### config.mk
export PLATFORM = asap7
export DESIGN_NAME = writeback_stage
export DESIGN_NICKNAME = d
export VERILOG_FILES = /design/src/rtl/writeback_stage_pkg.sv /design/src/rtl/writeback_stage_load_extend.sv /design/src/rtl/writeback_stage.sv
export SDC_FILE = /design/constraint.sdc
export NUM_CORES = 1
export LEC_CHECK = 0
export BUFFER_PORTS_ARGS = -buffer_cell BUFx2_ASAP7_75t_R
export CAP_MARGIN = 30
export CORE_ASPECT_RATIO = 1.75
export CORE_MARGIN = 1
export CORE_UTILIZATION = 55
export CORNER = WC
export CTS_BUF_LIST = BUFx4_ASAP7_75t_R BUFx8_ASAP7_75t_R
export DETAILED_ROUTE_END_ITERATION = 6
export PLACE_DENSITY = 0.84
export RECOVER_POWER = 100
export SLEW_MARGIN = 20
export SYNTH_ARGS = -nofsm -noshare
export SYNTH_HDL_FRONTEND = slang
export SYNTH_SLANG_ARGS = --single-unit
### constraint.sdc
# times in ps, capacitances in fF
create_clock -name clk -period 585 [get_ports clk]
set_clock_uncertainty 10 [all_clocks]
set_input_delay 0 -clock clk [delete_from_list [all_inputs] [get_ports clk]]
set_output_delay 0 -clock clk [all_outputs]
set_load 2 [all_outputs]
### src/rtl/writeback_stage_pkg.sv
// Shared pipeline encodings for the writeback stage: result source and load size.
package writeback_stage_pkg;

    typedef enum logic [1:0] {
        WB_ALU  = 2'd0,
        WB_LOAD = 2'd1,
        WB_PC4  = 2'd2,
        WB_NONE = 2'd3
    } wb_sel_e;

    typedef enum logic [1:0] {
        LS_BYTE = 2'd0,
        LS_HALF = 2'd1,
        LS_WORD = 2'd2
    } load_size_e;

    localparam int XLEN = 32;

endpackage

### src/rtl/writeback_stage_load_extend.sv
// Combinational load alignment: picks the addressed byte/half-word and extends it to 32 bits.
module load_extend
    import writeback_stage_pkg::*;
(
    input  logic [XLEN-1:0] load_data,
    input  logic [1:0]      byte_offset,
    input  logic [1:0]      load_size,
    input  logic            load_unsigned,
    output logic [XLEN-1:0] value
);

    logic signed [7:0]  byte_sel;
    logic signed [15:0] half_sel;

    function automatic logic [XLEN-1:0] extend_byte(input logic signed [7:0] b, input logic zext);
        return zext ? {24'd0, b} : XLEN'(b);
    endfunction

    function automatic logic [XLEN-1:0] extend_half(input logic signed [15:0] h, input logic zext);
        return zext ? {16'd0, h} : XLEN'(h);
    endfunction

    always_comb begin
        byte_sel = load_data[{byte_offset, 3'b000} +: 8];
        half_sel = byte_offset[1] ? load_data[31:16] : load_data[15:0];
        value    = load_data;
        // Size code 3 is unused by the decoder and falls through to WORD.
        case (load_size)
            LS_BYTE: value = extend_byte(byte_sel, load_unsigned);
            LS_HALF: value = extend_half(half_sel, load_unsigned);
            default: value = load_data;
        endcase
    end

endmodule

### src/rtl/writeback_stage.sv
// Writeback stage: registers the selected result into the register-file write port and counts retirements.
module writeback_stage
    import writeback_stage_pkg::*;
#(
    parameter int INSTRET_WIDTH = 64
) (
    input  logic                     clk,
    input  logic                     rst,
    input  logic                     mem_valid,
    output logic                     mem_ready,
    input  logic                     hold,
    input  logic [4:0]               mem_rd,
    input  logic [1:0]               mem_wb_sel,
    input  logic [XLEN-1:0]          mem_alu_result,
    input  logic [XLEN-1:0]          mem_load_data,
    input  logic [1:0]               mem_byte_offset,
    input  logic [1:0]               mem_load_size,
    input  logic                     mem_load_unsigned,
    input  logic [XLEN-1:0]          mem_pc_plus4,
    output logic [4:0]               write_address,
    output logic [XLEN-1:0]          write_data,
    output logic                     write_enable,
    output logic                     retire,
    output logic [INSTRET_WIDTH-1:0] instret
);

    logic            transfer_p0;
    logic            write_p0;
    logic [XLEN-1:0] load_value_p0;
    logic [XLEN-1:0] result_p0;

    assign mem_ready   = !hold;
    assign transfer_p0 = mem_valid && mem_ready;
    assign write_p0    = (mem_wb_sel != WB_NONE) && (mem_rd != 5'd0);

    load_extend u_load_extend (
        .load_data     (mem_load_data),
        .byte_offset   (mem_byte_offset),
        .load_size     (mem_load_size),
        .load_unsigned (mem_load_unsigned),
        .value         (load_value_p0)
    );

    always_comb begin
        result_p0 = mem_alu_result;
        case (mem_wb_sel)
            WB_LOAD: result_p0 = load_value_p0;
            WB_PC4:  result_p0 = mem_pc_plus4;
            default: result_p0 = mem_alu_result;
        endcase
    end

    // p0 -> p1: register-file write port and retirement bookkeeping
    always_ff @(posedge clk) begin
        if (!rst) begin
            write_address <= '0;
            write_data    <= '0;
            write_enable  <= 1'b0;
            retire        <= 1'b0;
            instret       <= '0;
        end else begin
            write_enable <= 1'b0;
            retire       <= 1'b0;
            if (transfer_p0) begin
                write_address <= mem_rd;
                write_data    <= result_p0;
                write_enable  <= write_p0;
                retire        <= 1'b1;
                instret       <= instret + INSTRET_WIDTH'(1);
            end
        end
    end

endmodule

Word level (Yosys, flattened, before mapping)

Cells that the tools add are included.

Register bits: 103
Bits of input ports: 112
Output and inout port bits: 104
Word-level logic and storage cells: 23

Add/sub/neg operators: 1
Equal/unequal tests: 4
Shift-type cells: 1
Multiplexer cells: 6
Reduce and logical (&&, ||, !) cells: 6

Operator list:

| kind                    | number |
|---|---|
| $pmux W32 S2            | 2 |
| $add A64 B1 Y64 const B | 1 |
| $mux W32                | 2 |
| $shiftx A32 B6 Y8       | 1 |
| $mux W16                | 1 |
| $reduce_bool A5 Y1      | 1 |
| $eq A2 B1 Y1 const B    | 2 |
| $eq A2 B2 Y1 const B    | 1 |
| $logic_and A1 B1 Y1     | 2 |
| $logic_not A2 Y1        | 1 |
| $ne A2 B2 Y1 const B    | 1 |
| $reduce_and A2 Y1       | 1 |
| $logic_not A1 Y1        | 1 |
| $mux W1                 | 1 |

Depth between registers and ports, before layout

Gate-level depths: netlist (run 1).

Word-level depth: 4
Mapped depth: 8
Mapped depth without buffers: 6

By module

Synthesis (run 1) repeated with hierarchy kept, for this count alone.

Cells, all modules: 984
Area, all modules: 111.056 µm²

By module, submodules not included:

| module          | times used | cells an instance | area an instance (µm²) |
|---|---|---|---|
| writeback_stage | 1          | 885               | 100.894 |
| load_extend     | 1          | 99                | 10.162 |

Least setup slack after synthesis (run 1)

Ideal clock, no wire load.

Path kind: register -> register
Start: register instret[10]
End: register instret[35]
Arrival time: 489.9 ps
Required time: 545.4 ps
Slack: 55.5 ps
Cell stages (with the launch flop): 9
Clock period less this slack: 529.5 ps
Cell sequence: DFFHQNx1 OR2x2 OR5x1 BUFx3 OR5x1 BUFx3 OR5x1 XNOR2x1 NOR2x2

Word-level cells in the longest chain between the ends: 1

Ends and longest elaborated chain:

| element                | line                  | text |
|---|---|---|
| start, declared        | writeback_stage.sv:24 | `output logic [INSTRET_WIDTH-1:0] instret` |
| start signal, assigned | writeback_stage.sv:69 | `instret <= instret + INSTRET_WIDTH'(1);` |
| $add A64 B1 Y64        | writeback_stage.sv:69 |  |

Every way passes these cells.
A chain may end at the register's enable or synchronous reset.

Final worst setup path (run 1)

Start: register instret[1]
End: register instret[39]

Same word-level chain as after synthesis.

==> results of run 1 <==
cell usage after synthesis (all sizes together), types with 20 or more instances:
library cell | count | area share [%]
INV | 114 | 5.2
AND2 | 106 | 9.9
DFFHQN | 103 | 32
OA21 | 98 | 10
AO21 | 52 | 4.8
OR3 | 51 | 4.7
BUF | 50 | 3.9
OR4 | 49 | 5.2
XNOR2 | 47 | 8.0
AO221 | 29 | 4.4
OR5 | 22 | 2.7
AND3 | 20 | 1.8
per-layer routing:
metal	vias to the layer above	global-route usage (%)	share of wire, %
M4	156	5.20	11
M1	3407	-	-
M3	663	32.7	56
M6	0	0	0
M7	-	0	0
M5	0	5.77	5.8
M2	4570	22.0	27
worst register-to-register path, delay by kind of cell, from the launching register on:
family	cells	stage delay [ps]
xor gates and xnor gates	1	46
buffers and inverters	2	106
DFF	1	101
and+or+nand+nor	4	271
kinds of logic (layout without fill, tap and decap cells):
family | after synthesis | count (layout) | synth area share, %
AO/OA/AOI/OAI | 213 | 213 | 24.3
XOR/XNOR | 47 | 47 | 8.05
buffers and inverters | 164 | 483 | 9.10
flip-flops | 103 | 103 | 31.5
AND/OR/NAND/NOR | 277 | 277 | 27.0
where the power goes:
group / total (mW) / internal [mW] / switching (mW)
registers: 0.170 / 0.168 / 0.00125
clock network: 0.0821 / 0.0276 / 0.0545
logic: 0.0786 / 0.0439 / 0.0333
layout by cell type, fill, tap and decap left out, types with 3 or more instances in the layout:
cell,count
OA211x2,7
NAND2x1,9
XNOR2x2,38
NOR2x1,3
OAI21x1,11
INVx1,114
OR2x2,16
AO21x1,52
BUFx2,352
XNOR2x1,9
AO22x1,7
AND2x2,104
AND3x1,20
DFFHQNx1,103
OR3x1,51
OA21x2,98
AO221x1,29
OR4x1,49
OR5x1,22
BUFx4,10
AO222x2,5
through the flow:
step	power (mW)	cells	utilization (%)	instance area, um2
2_1_floorplan	0.223	804	-	95.3
3_3_place_gp	0.242	1114	65.8	112
3_5_place_dp	0.243	1116	65.9	113
4_1_cts	0.329	1246	71.6	122
5_1_grt	0.338	1251	71.8	123
6_report	0.330	1251	71.8	123
layout make-up:
cell class              instances  share of cell area, %
clock inverters                 5                  0.345
flip-flops and latches        103                   24.5
repair buffers                354                   21.1
multi-input cells             537                   46.1
clock buffers                  10                  0.832
well taps                     128                   3.04
inverters                     114                   4.06
state kept, by name (all words and copies together), names as in the netlist:
name           cells
instret           64
retire             1
write_address      5
write_data        32
write_enable       1
worst max path at each step:
| stage | to | cells past startpoint | from | slack (ps) |
|---|---|---|---|---|
| 2_1_floorplan | instret[35] | 8 | instret[10] | 56 |
| 3_3_place_gp | instret[63] | 7 | instret[4] | 43 |
| 3_5_place_dp | instret[39] | 7 | instret[4] | 40 |
| 4_1_cts | instret[63] | 7 | instret[4] | 32 |
| 5_1_grt | instret[63] | 7 | instret[4] | 19 |
| 6_report | instret[39] | 7 | instret[1] | 28 |
what timing repair did:
item	CTS	global route
hold endpoints to repair	41	13
resized for setup	0	0
hold buffers	115	3
==> impl_metrics.yaml, run 1 <==
logic_synthesis:
  synth_ff_type: "DFFHQNx1"
  async_flop_share_pct: 0
  avgSynthCellArea_um2: 0.119
  yosys_warnings: 1
  synth_nets: 916
  syn_inst: 804
  yosysSeqAreaShare_pct: 31.5
  ys_ff_latch: 103
  yosysUniqueCellTypes: 26
  synth_area_um2: 95.3
cells_and_area:
  diodes: 0
  area_growth_pct: 28.7
  ff_latch_area_um2: 30.0
  multi_input_area_um2: 56.6
  fillers: 883
  fin_nets: 1231
  final_layout_size_suffix_gt1_share_pct: 57.0
critical_path:
  r2r-start: "instret[1]"
  r2r_slack_ps: 28
  r2r_end: "instret[39]"
  crit_required_ps: 652
  rr_worst_depth: 7
  critical_path_peak_fanout: 10
  cpPeakStageDelay_ps: 101
  critPathLaunchType: "register"
  worstSetupEndpointType: "register"
  slowest_stage: "DFFHQNx1"
  path_delay_family: "simple AND/OR/NAND/NOR gates"
  worstPathCellList: "OR5x1 -> OR3x1 -> BUFx2 -> OR5x1 -> BUFx2 -> XNOR2x2 -> AND2x2"
  criticalPathCategory: "register to register"
  worst-path-buf-inv: 2
  crit_arrival_ps: 624
worst_hold_path:
  min-delay-start: "mem_load_data[4]"
  hold_depth: 4
  whs_endpoint: "write_data[4]"
  hp-class: "input port to register"
floorplanning:
  die_height_um: 19.4
  core_um2: 171
  top_level_ports: 216
  die_w_um: 12.0
  dieArea_um2: 232
  start_util_pct: 55.8
  row_count: 64
grt:
  grt_pass1_vias: 8364
  grt_overflow: 0
  grt_max_degree: 68
  grt_pass1_wl_um: 4040
  grt_usage_pct: 13.8
clock_network:
  clock_latency_ps: 99
  htree_levels: 3
  path_clk_slew_ps: 48
  cts_buffers: 9
  cts_tree: "built"
  root_buffer: "BUFx4"
  clock_path_buffers: 2
  cts_sinks: 103
  postCtsSetupRepairBufs: 0
timing:
  clock.fmax_ghz: 1.80
  rsz0062_at_grt: "no"
  relSlewSlack_pct: 28.2
  fin_tns_setup_ps: 0
  tightest_slew_ps: 230
  maxSlewViolCount: 0
  setup_violations: 0
  hold_violations: 0
  fin_crit_sh_pct: 95.2
  holdWs_ps: 5.44
  min_period_ps: 557
  layout_setup_ws_ps: 28.1
routing:
  wl_m2_um: 700
  drc: 0
  post_drt_wl_per_cell_um: 2.11
  vias_per_cell: 7.03
  drtIter0Drc: 194
  first_pass_iters: 5
  m3_wirelength_um: 1490
  ant_nets: 0
  dr_wl_m4_um: 292
  detail_route.wirelength_um: 2640
  num_vias: 8796
placement:
  place_hpwl_um: 2030
  pre_cts_ws_ps: 40.0
  gp_congestion: 0.571
  io_buffers: 215
power_and_ir_drop:
  leakagePower_nw: 1680
  power_density_mw_per_mm2: 2690
  max-vdd-ir-drop_v: 0.00146
flow_run:
  drv_cap: 0
run_status:
  status: "complete, no violations"
(Power assumes the default switching activity.)
==> run 2: changes to the inputs <==
CORE_UTILIZATION = 56   (was 55)
SYNTH_HIERARCHICAL = 1   (was default)
SYNTH_MINIMUM_KEEP_SIZE = 0   (was default)
==> impl_metrics.yaml, run 2 <==
run_status:
  status: "complete, no violations"
power_and_ir_drop:
  totalPowerFinal_mw: 0.348
  power_density_mw_per_mm2: 2590
  leakagePower_nw: 1650
  max-vdd-ir-drop_v: 0.00206
cells_and_area:
  diodes: 0
  most-common-layout-cells: "BUFx2, INVx1, DFFHQNx1, OA211x2, AO21x1"
  reg_top3: "instret (64), write_data (32), write_address (5)"
  area_growth_pct: 21.1
  layout_commonest_cell: "BUFx2"
  fin_nets: 1359
  final_layout_size_suffix_gt1_share_pct: 48.3
  postLayoutCellArea_um2: 135
  stdcell_count: 1388
  largest_reg_flops: 64
  top_register: "instret"
routing:
  num_vias: 10200
  drtIter0Drc: 245
  m3_wirelength_um: 1730
  dr_wl_m4_um: 348
  vias_per_cell: 7.37
  first_pass_iters: 4
  wl_m2_um: 839
  ant_nets: 0
  detail_route.wirelength_um: 3110
  drc: 0
  post_drt_wl_per_cell_um: 2.24
critical_path:
  cpPeakStageDelay_ps: 119
  criticalPathCategory: "register to register"
  crit_arrival_ps: 624
  critPathMostFrequentCell: "OR4x1"
  critical_path_peak_fanout: 15
  worstSetupEndpointType: "register"
  critPathLaunchType: "register"
  worstPathCellList: "OR3x1 -> OR4x1 -> OR4x1 -> OR4x1 -> AO21x1"
  crit_required_ps: 673
  slowest_stage: "OR4x1"
logic_synthesis:
  yosysSeqAreaShare_pct: 27.0
  avgSynthCellArea_um2: 0.113
  synth_nets: 1096
  async_flop_share_pct: 0
  ys_ff_latch: 103
  yosysUniqueCellTypes: 35
  synth_top_area_share_pct: 27.0
  synth_ff_type: "DFFHQNx1"
  synth_area_leaders: "DFFHQNx1, OA211x2, INVx1"
  synth.most_common_cell: "INVx1"
  synth_area_um2: 111
  syn_inst: 984
  yosys_warnings: 33
  synth_largest_area_cell: "DFFHQNx1"
  yosys-top-cells-count: "INVx1, DFFHQNx1, OA211x2, BUFx2, AO21x1"
clock_network:
  htree_levels: 3
  cts_buffers: 9
  cts_sinks: 103
  clock_path_buffers: 2
  root_buffer: "BUFx4"
  path_clk_slew_ps: 47
  clock_latency_ps: 101
  cts_tree: "built"
placement:
  pre_cts_ws_ps: 66.3
  gp_congestion: 0.618
  io_buffers: 215
  place_hpwl_um: 2380
  placed_area_um2: 124
  place_inst: 1254
worst_hold_path:
  hp-class: "input port to register"
timing:
  clock.fmax_ghz: 1.86
  hold_violations: 0
  relSlewSlack_pct: 23.5
  layout_setup_ws_ps: 48.4
  maxSlewViolCount: 0
  setup_violations: 0
  tightest_slew_ps: 245
  fin_crit_sh_pct: 91.7
  min_period_ps: 537
  rsz0062_at_grt: "no"
  fin_tns_setup_ps: 0
grt:
  grt_pass1_vias: 9468
  grt_max_degree: 75
  grt_pass1_wl_um: 4700
  grt_overflow: 0
  grt_usage_pct: 14.1
floorplanning:
  row_count: 68
  core_um2: 194
  die_w_um: 12.6
  dieArea_um2: 261
  top_level_ports: 216
  start_util_pct: 57.2
  die_height_um: 20.6
flow_run:
  drv_cap: 0
## run 2: cell types whose count changed after synthesis, moves of 38 or more
| cell | delta |
|---|---|
| INVx1 | +38 |
| NAND2x1 | +55 |
| BUFx2 | +40 |
| AND2x2 | -60 |
| OA21x2 | -74 |
| OA211x2 | +86 |
## run 2: final cells by class
cell class / count / area, um2
multi-input cells: 630 / 66.5
fillers: 1008 / 59.8
flip-flops and latches: 103 / 30.0
repair buffers: 350 / 25.6
inverters: 153 / 6.74
well taps: 136 / 3.97
clock buffers: 11 / 1.27
clock inverters: 5 / 0.379
## run 2: path summary, 6_finish.rpt
kind,end,depth (start not counted),slack (ps),start
worst max-delay path,instret[46],5,48,instret[2]
worst min-delay path,write_address[4],5,9,mem_rd[4]
worst max register to register,instret[46],5,48,instret[2]
worst min register to register,instret[63],2,94,instret[63]
## run 2: repair_timing
action / in CTS / in global routing
hold buffers: 116 / 2
endpoints found under the hold margin: 67 / 2
gates resized for setup: 0 / 0
setup buffers: 0 / 0
## run 2: power by group
part,internal [mW],switching (mW),leakage [nW]
clock network,0.0336,0.0551,27.1
registers,0.168,0.00136,268
logic,0.0463,0.0418,1360
total,0.248,0.0983,1650
## run 2: per-layer routing
layer,share of wire [%],GRT usage (%),vias to the layer above
M7,0,0,-
M6,0,0,0
M5,6.4,6.30,0
M4,11,5.43,168
M3,55,33.2,831
M2,27,22.9,5288
M1,-,-,3943
## run 2: metrics by stage
step | util, % | hold slack, ps
after CTS | 69.2 | 0.224
after global routing | 69.2 | 5.94
after global placement | 64.0 | 29.6
after detailed placement | 64.0 | 30.4
final | 69.2 | 9.29
after floorplan | - | -4.90
## run 2: cells by family after synthesis
kind of cell / count (synthesis) / synth area share, %
simple gates: 350 / 30.4
compound gates: 258 / 26.3
buf+inv: 251 / 13.0
flops: 103 / 27.0
xor+xnor: 22 / 3.22
## run 2: worst max-delay path, delay by kind of cell, from the launching register on
family	cells	cell delay [ps]
compound gates	1	34
flops	1	113
simple gates	4	373
==> run 3: changes to the inputs <==
CELL_PAD_IN_SITES_DETAIL_PLACEMENT = 0   (was default)
CELL_PAD_IN_SITES_GLOBAL_PLACEMENT = 2   (was default)
CORE_UTILIZATION = 34   (was 56)
PLACE_DENSITY = default   (was 0.84)
PLACE_DENSITY_LB_ADDON = 0.1   (was default)
==> impl_metrics.yaml, run 3 (same netlist as run 2, synthesis figures left out) <==
cells_and_area:
  fillers: 1811
  layout_commonest_cell: "BUFx2"
  final_layout_size_suffix_gt1_share_pct: 44.2
  largest_reg_flops: 64
  stdcell_count: 1337
  reg_top3: "instret (64), write_data (32), write_address (5)"
  top_register: "instret"
  multi_input_area_um2: 66.5
  most-common-layout-cells: "BUFx2, INVx1, DFFHQNx1, OA211x2, AO21x1"
  ff_latch_area_um2: 30.0
  postLayoutCellArea_um2: 130
  area_growth_pct: 17.0
  diodes: 0
  fin_nets: 1268
clock_network:
  root_buffer: "BUFx8"
  post_cts_resized: 0
  postCtsSetupRepairBufs: 0
  path_clk_slew_ps: 31
  htree_levels: 3
  cts_sinks: 103
  clock_latency_ps: 84
  clock_path_buffers: 2
  cts_buffers: 9
  cts_tree: "built"
grt:
  grt_max_degree: 76
  grt_pass1_vias: 8844
  grt_pass1_wl_um: 5210
  grt_usage_pct: 10.6
  grt_overflow: 0
timing:
  tightest_slew_ps: 253
  relSlewSlack_pct: 21.1
  min_period_ps: 543
  rsz0062_at_grt: "no"
  hold_violations: 0
  holdWs_ps: 5.52
  clock.fmax_ghz: 1.84
  maxSlewViolCount: 0
  fin_crit_sh_pct: 92.8
  layout_setup_ws_ps: 41.9
  fin_tns_setup_ps: 0
  setup_violations: 0
critical_path:
  r2r_end: "instret[46]"
  crit_required_ps: 653
  crit_arrival_ps: 611
  rr_worst_depth: 5
  r2r-start: "instret[2]"
  critPathLaunchType: "register"
  criticalPathCategory: "register to register"
  worstSetupEndpointType: "register"
  r2r_slack_ps: 42
  critical_path_peak_fanout: 15
floorplanning:
  top_level_ports: 216
  die_w_um: 15.7
  core_um2: 323
  start_util_pct: 34.3
  die_height_um: 25.9
  dieArea_um2: 406
  row_count: 88
power_and_ir_drop:
  max-vdd-ir-drop_v: 0.00102
  clockPowerShare_pct: 30.6
  comb_power_share_pct: 22.3
  pwr-share-seq_pct: 47.1
  leakagePower_nw: 1570
  p_int_mw: 0.257
  power_density_mw_per_mm2: 2790
  p_sw_mw: 0.104
  power.share.switching_pct: 28.6
routing:
  ant_nets: 0
  num_vias: 9518
  detail_route.wirelength_um: 3610
  drtIter0Drc: 200
  post_drt_wl_per_cell_um: 2.70
  drc: 0
  first_pass_iters: 4
  vias_per_cell: 7.12
worst_hold_path:
  min-delay-start: "mem_rd[3]"
  hp-class: "input port to register"
  hold_depth: 4
  whs_endpoint: "write_address[3]"
placement:
  pre_cts_ws_ps: 57.3
  io_buffers: 215
  place_hpwl_um: 2940
  place_inst: 1299
  placed_area_um2: 126
  gp_congestion: 0.614
flow_run:
  drv_cap: 0
run_status:
  status: "complete, no violations"
==> run 3: worst max-delay path, cell delays in order (launching register included) <==
cell      delay [ps]
DFFHQNx1         109
OR3x1             67
OR4x1            128
OR4x1            118
OR4x1             68
AO21x1            35
==> run 3: repair_timing <==
item,CTS,global route
hold buffers,18,2
endpoints found under the hold margin,12,12
endpoints found under the setup margin,0,0
==> run 3: layout make-up <==
class	instances	area share [%]
multi-input cells	630	51.2
well taps	176	3.95
inverters	153	5.18
flip-flops and latches	103	23.1
clock inverters	6	0.426
repair buffers	259	14.8
clock buffers	10	1.29
==> run 3: worst max-delay path by stage <==
stage	startpoint	cells past startpoint	endpoint	slack (ps)
2_1_floorplan	instret[32]	6	instret[53]	105
6_report	instret[2]	5	instret[46]	42
5_1_grt	instret[3]	5	instret[46]	35
4_1_cts	instret[8]	5	instret[45]	54
3_3_place_gp	instret[8]	5	instret[45]	62
3_5_place_dp	instret[8]	5	instret[45]	57
==> run 3: metal layers <==
| metal | GRT usage [%] | routed length (um) | up-vias |
|---|---|---|---|
| M1 | - | - | 3759 |
| M2 | 18.6 | 1160 | 5131 |
| M3 | 24.7 | 2000 | 523 |
| M4 | 4.48 | 329 | 105 |
| M5 | 3.02 | 119 | 0 |
| M6 | 0 | 0 | 0 |
| M7 | 0 | 0 | - |
==> run 3: metrics by stage <==
| step | total power, mW | utilization [%] |
|---|---|---|
| floorplan | 0.236 | - |
| global placement | 0.255 | 38.9 |
| detailed placement | 0.255 | 38.9 |
| CTS | 0.364 | 40.0 |
| global route | 0.373 | 40.2 |
| finish | 0.362 | 40.2 |
==> run 3: power by group through the flow <==
stage / clock (mW) / sequential, mW / combinational, mW
global route: 0.118 / 0.171 / 0.0850
finish: 0.111 / 0.171 / 0.0807
global placement: 0 / 0.177 / 0.0786
detailed placement: 0 / 0.177 / 0.0787
floorplan: 0 / 0.177 / 0.0595
CTS: 0.113 / 0.171 / 0.0807
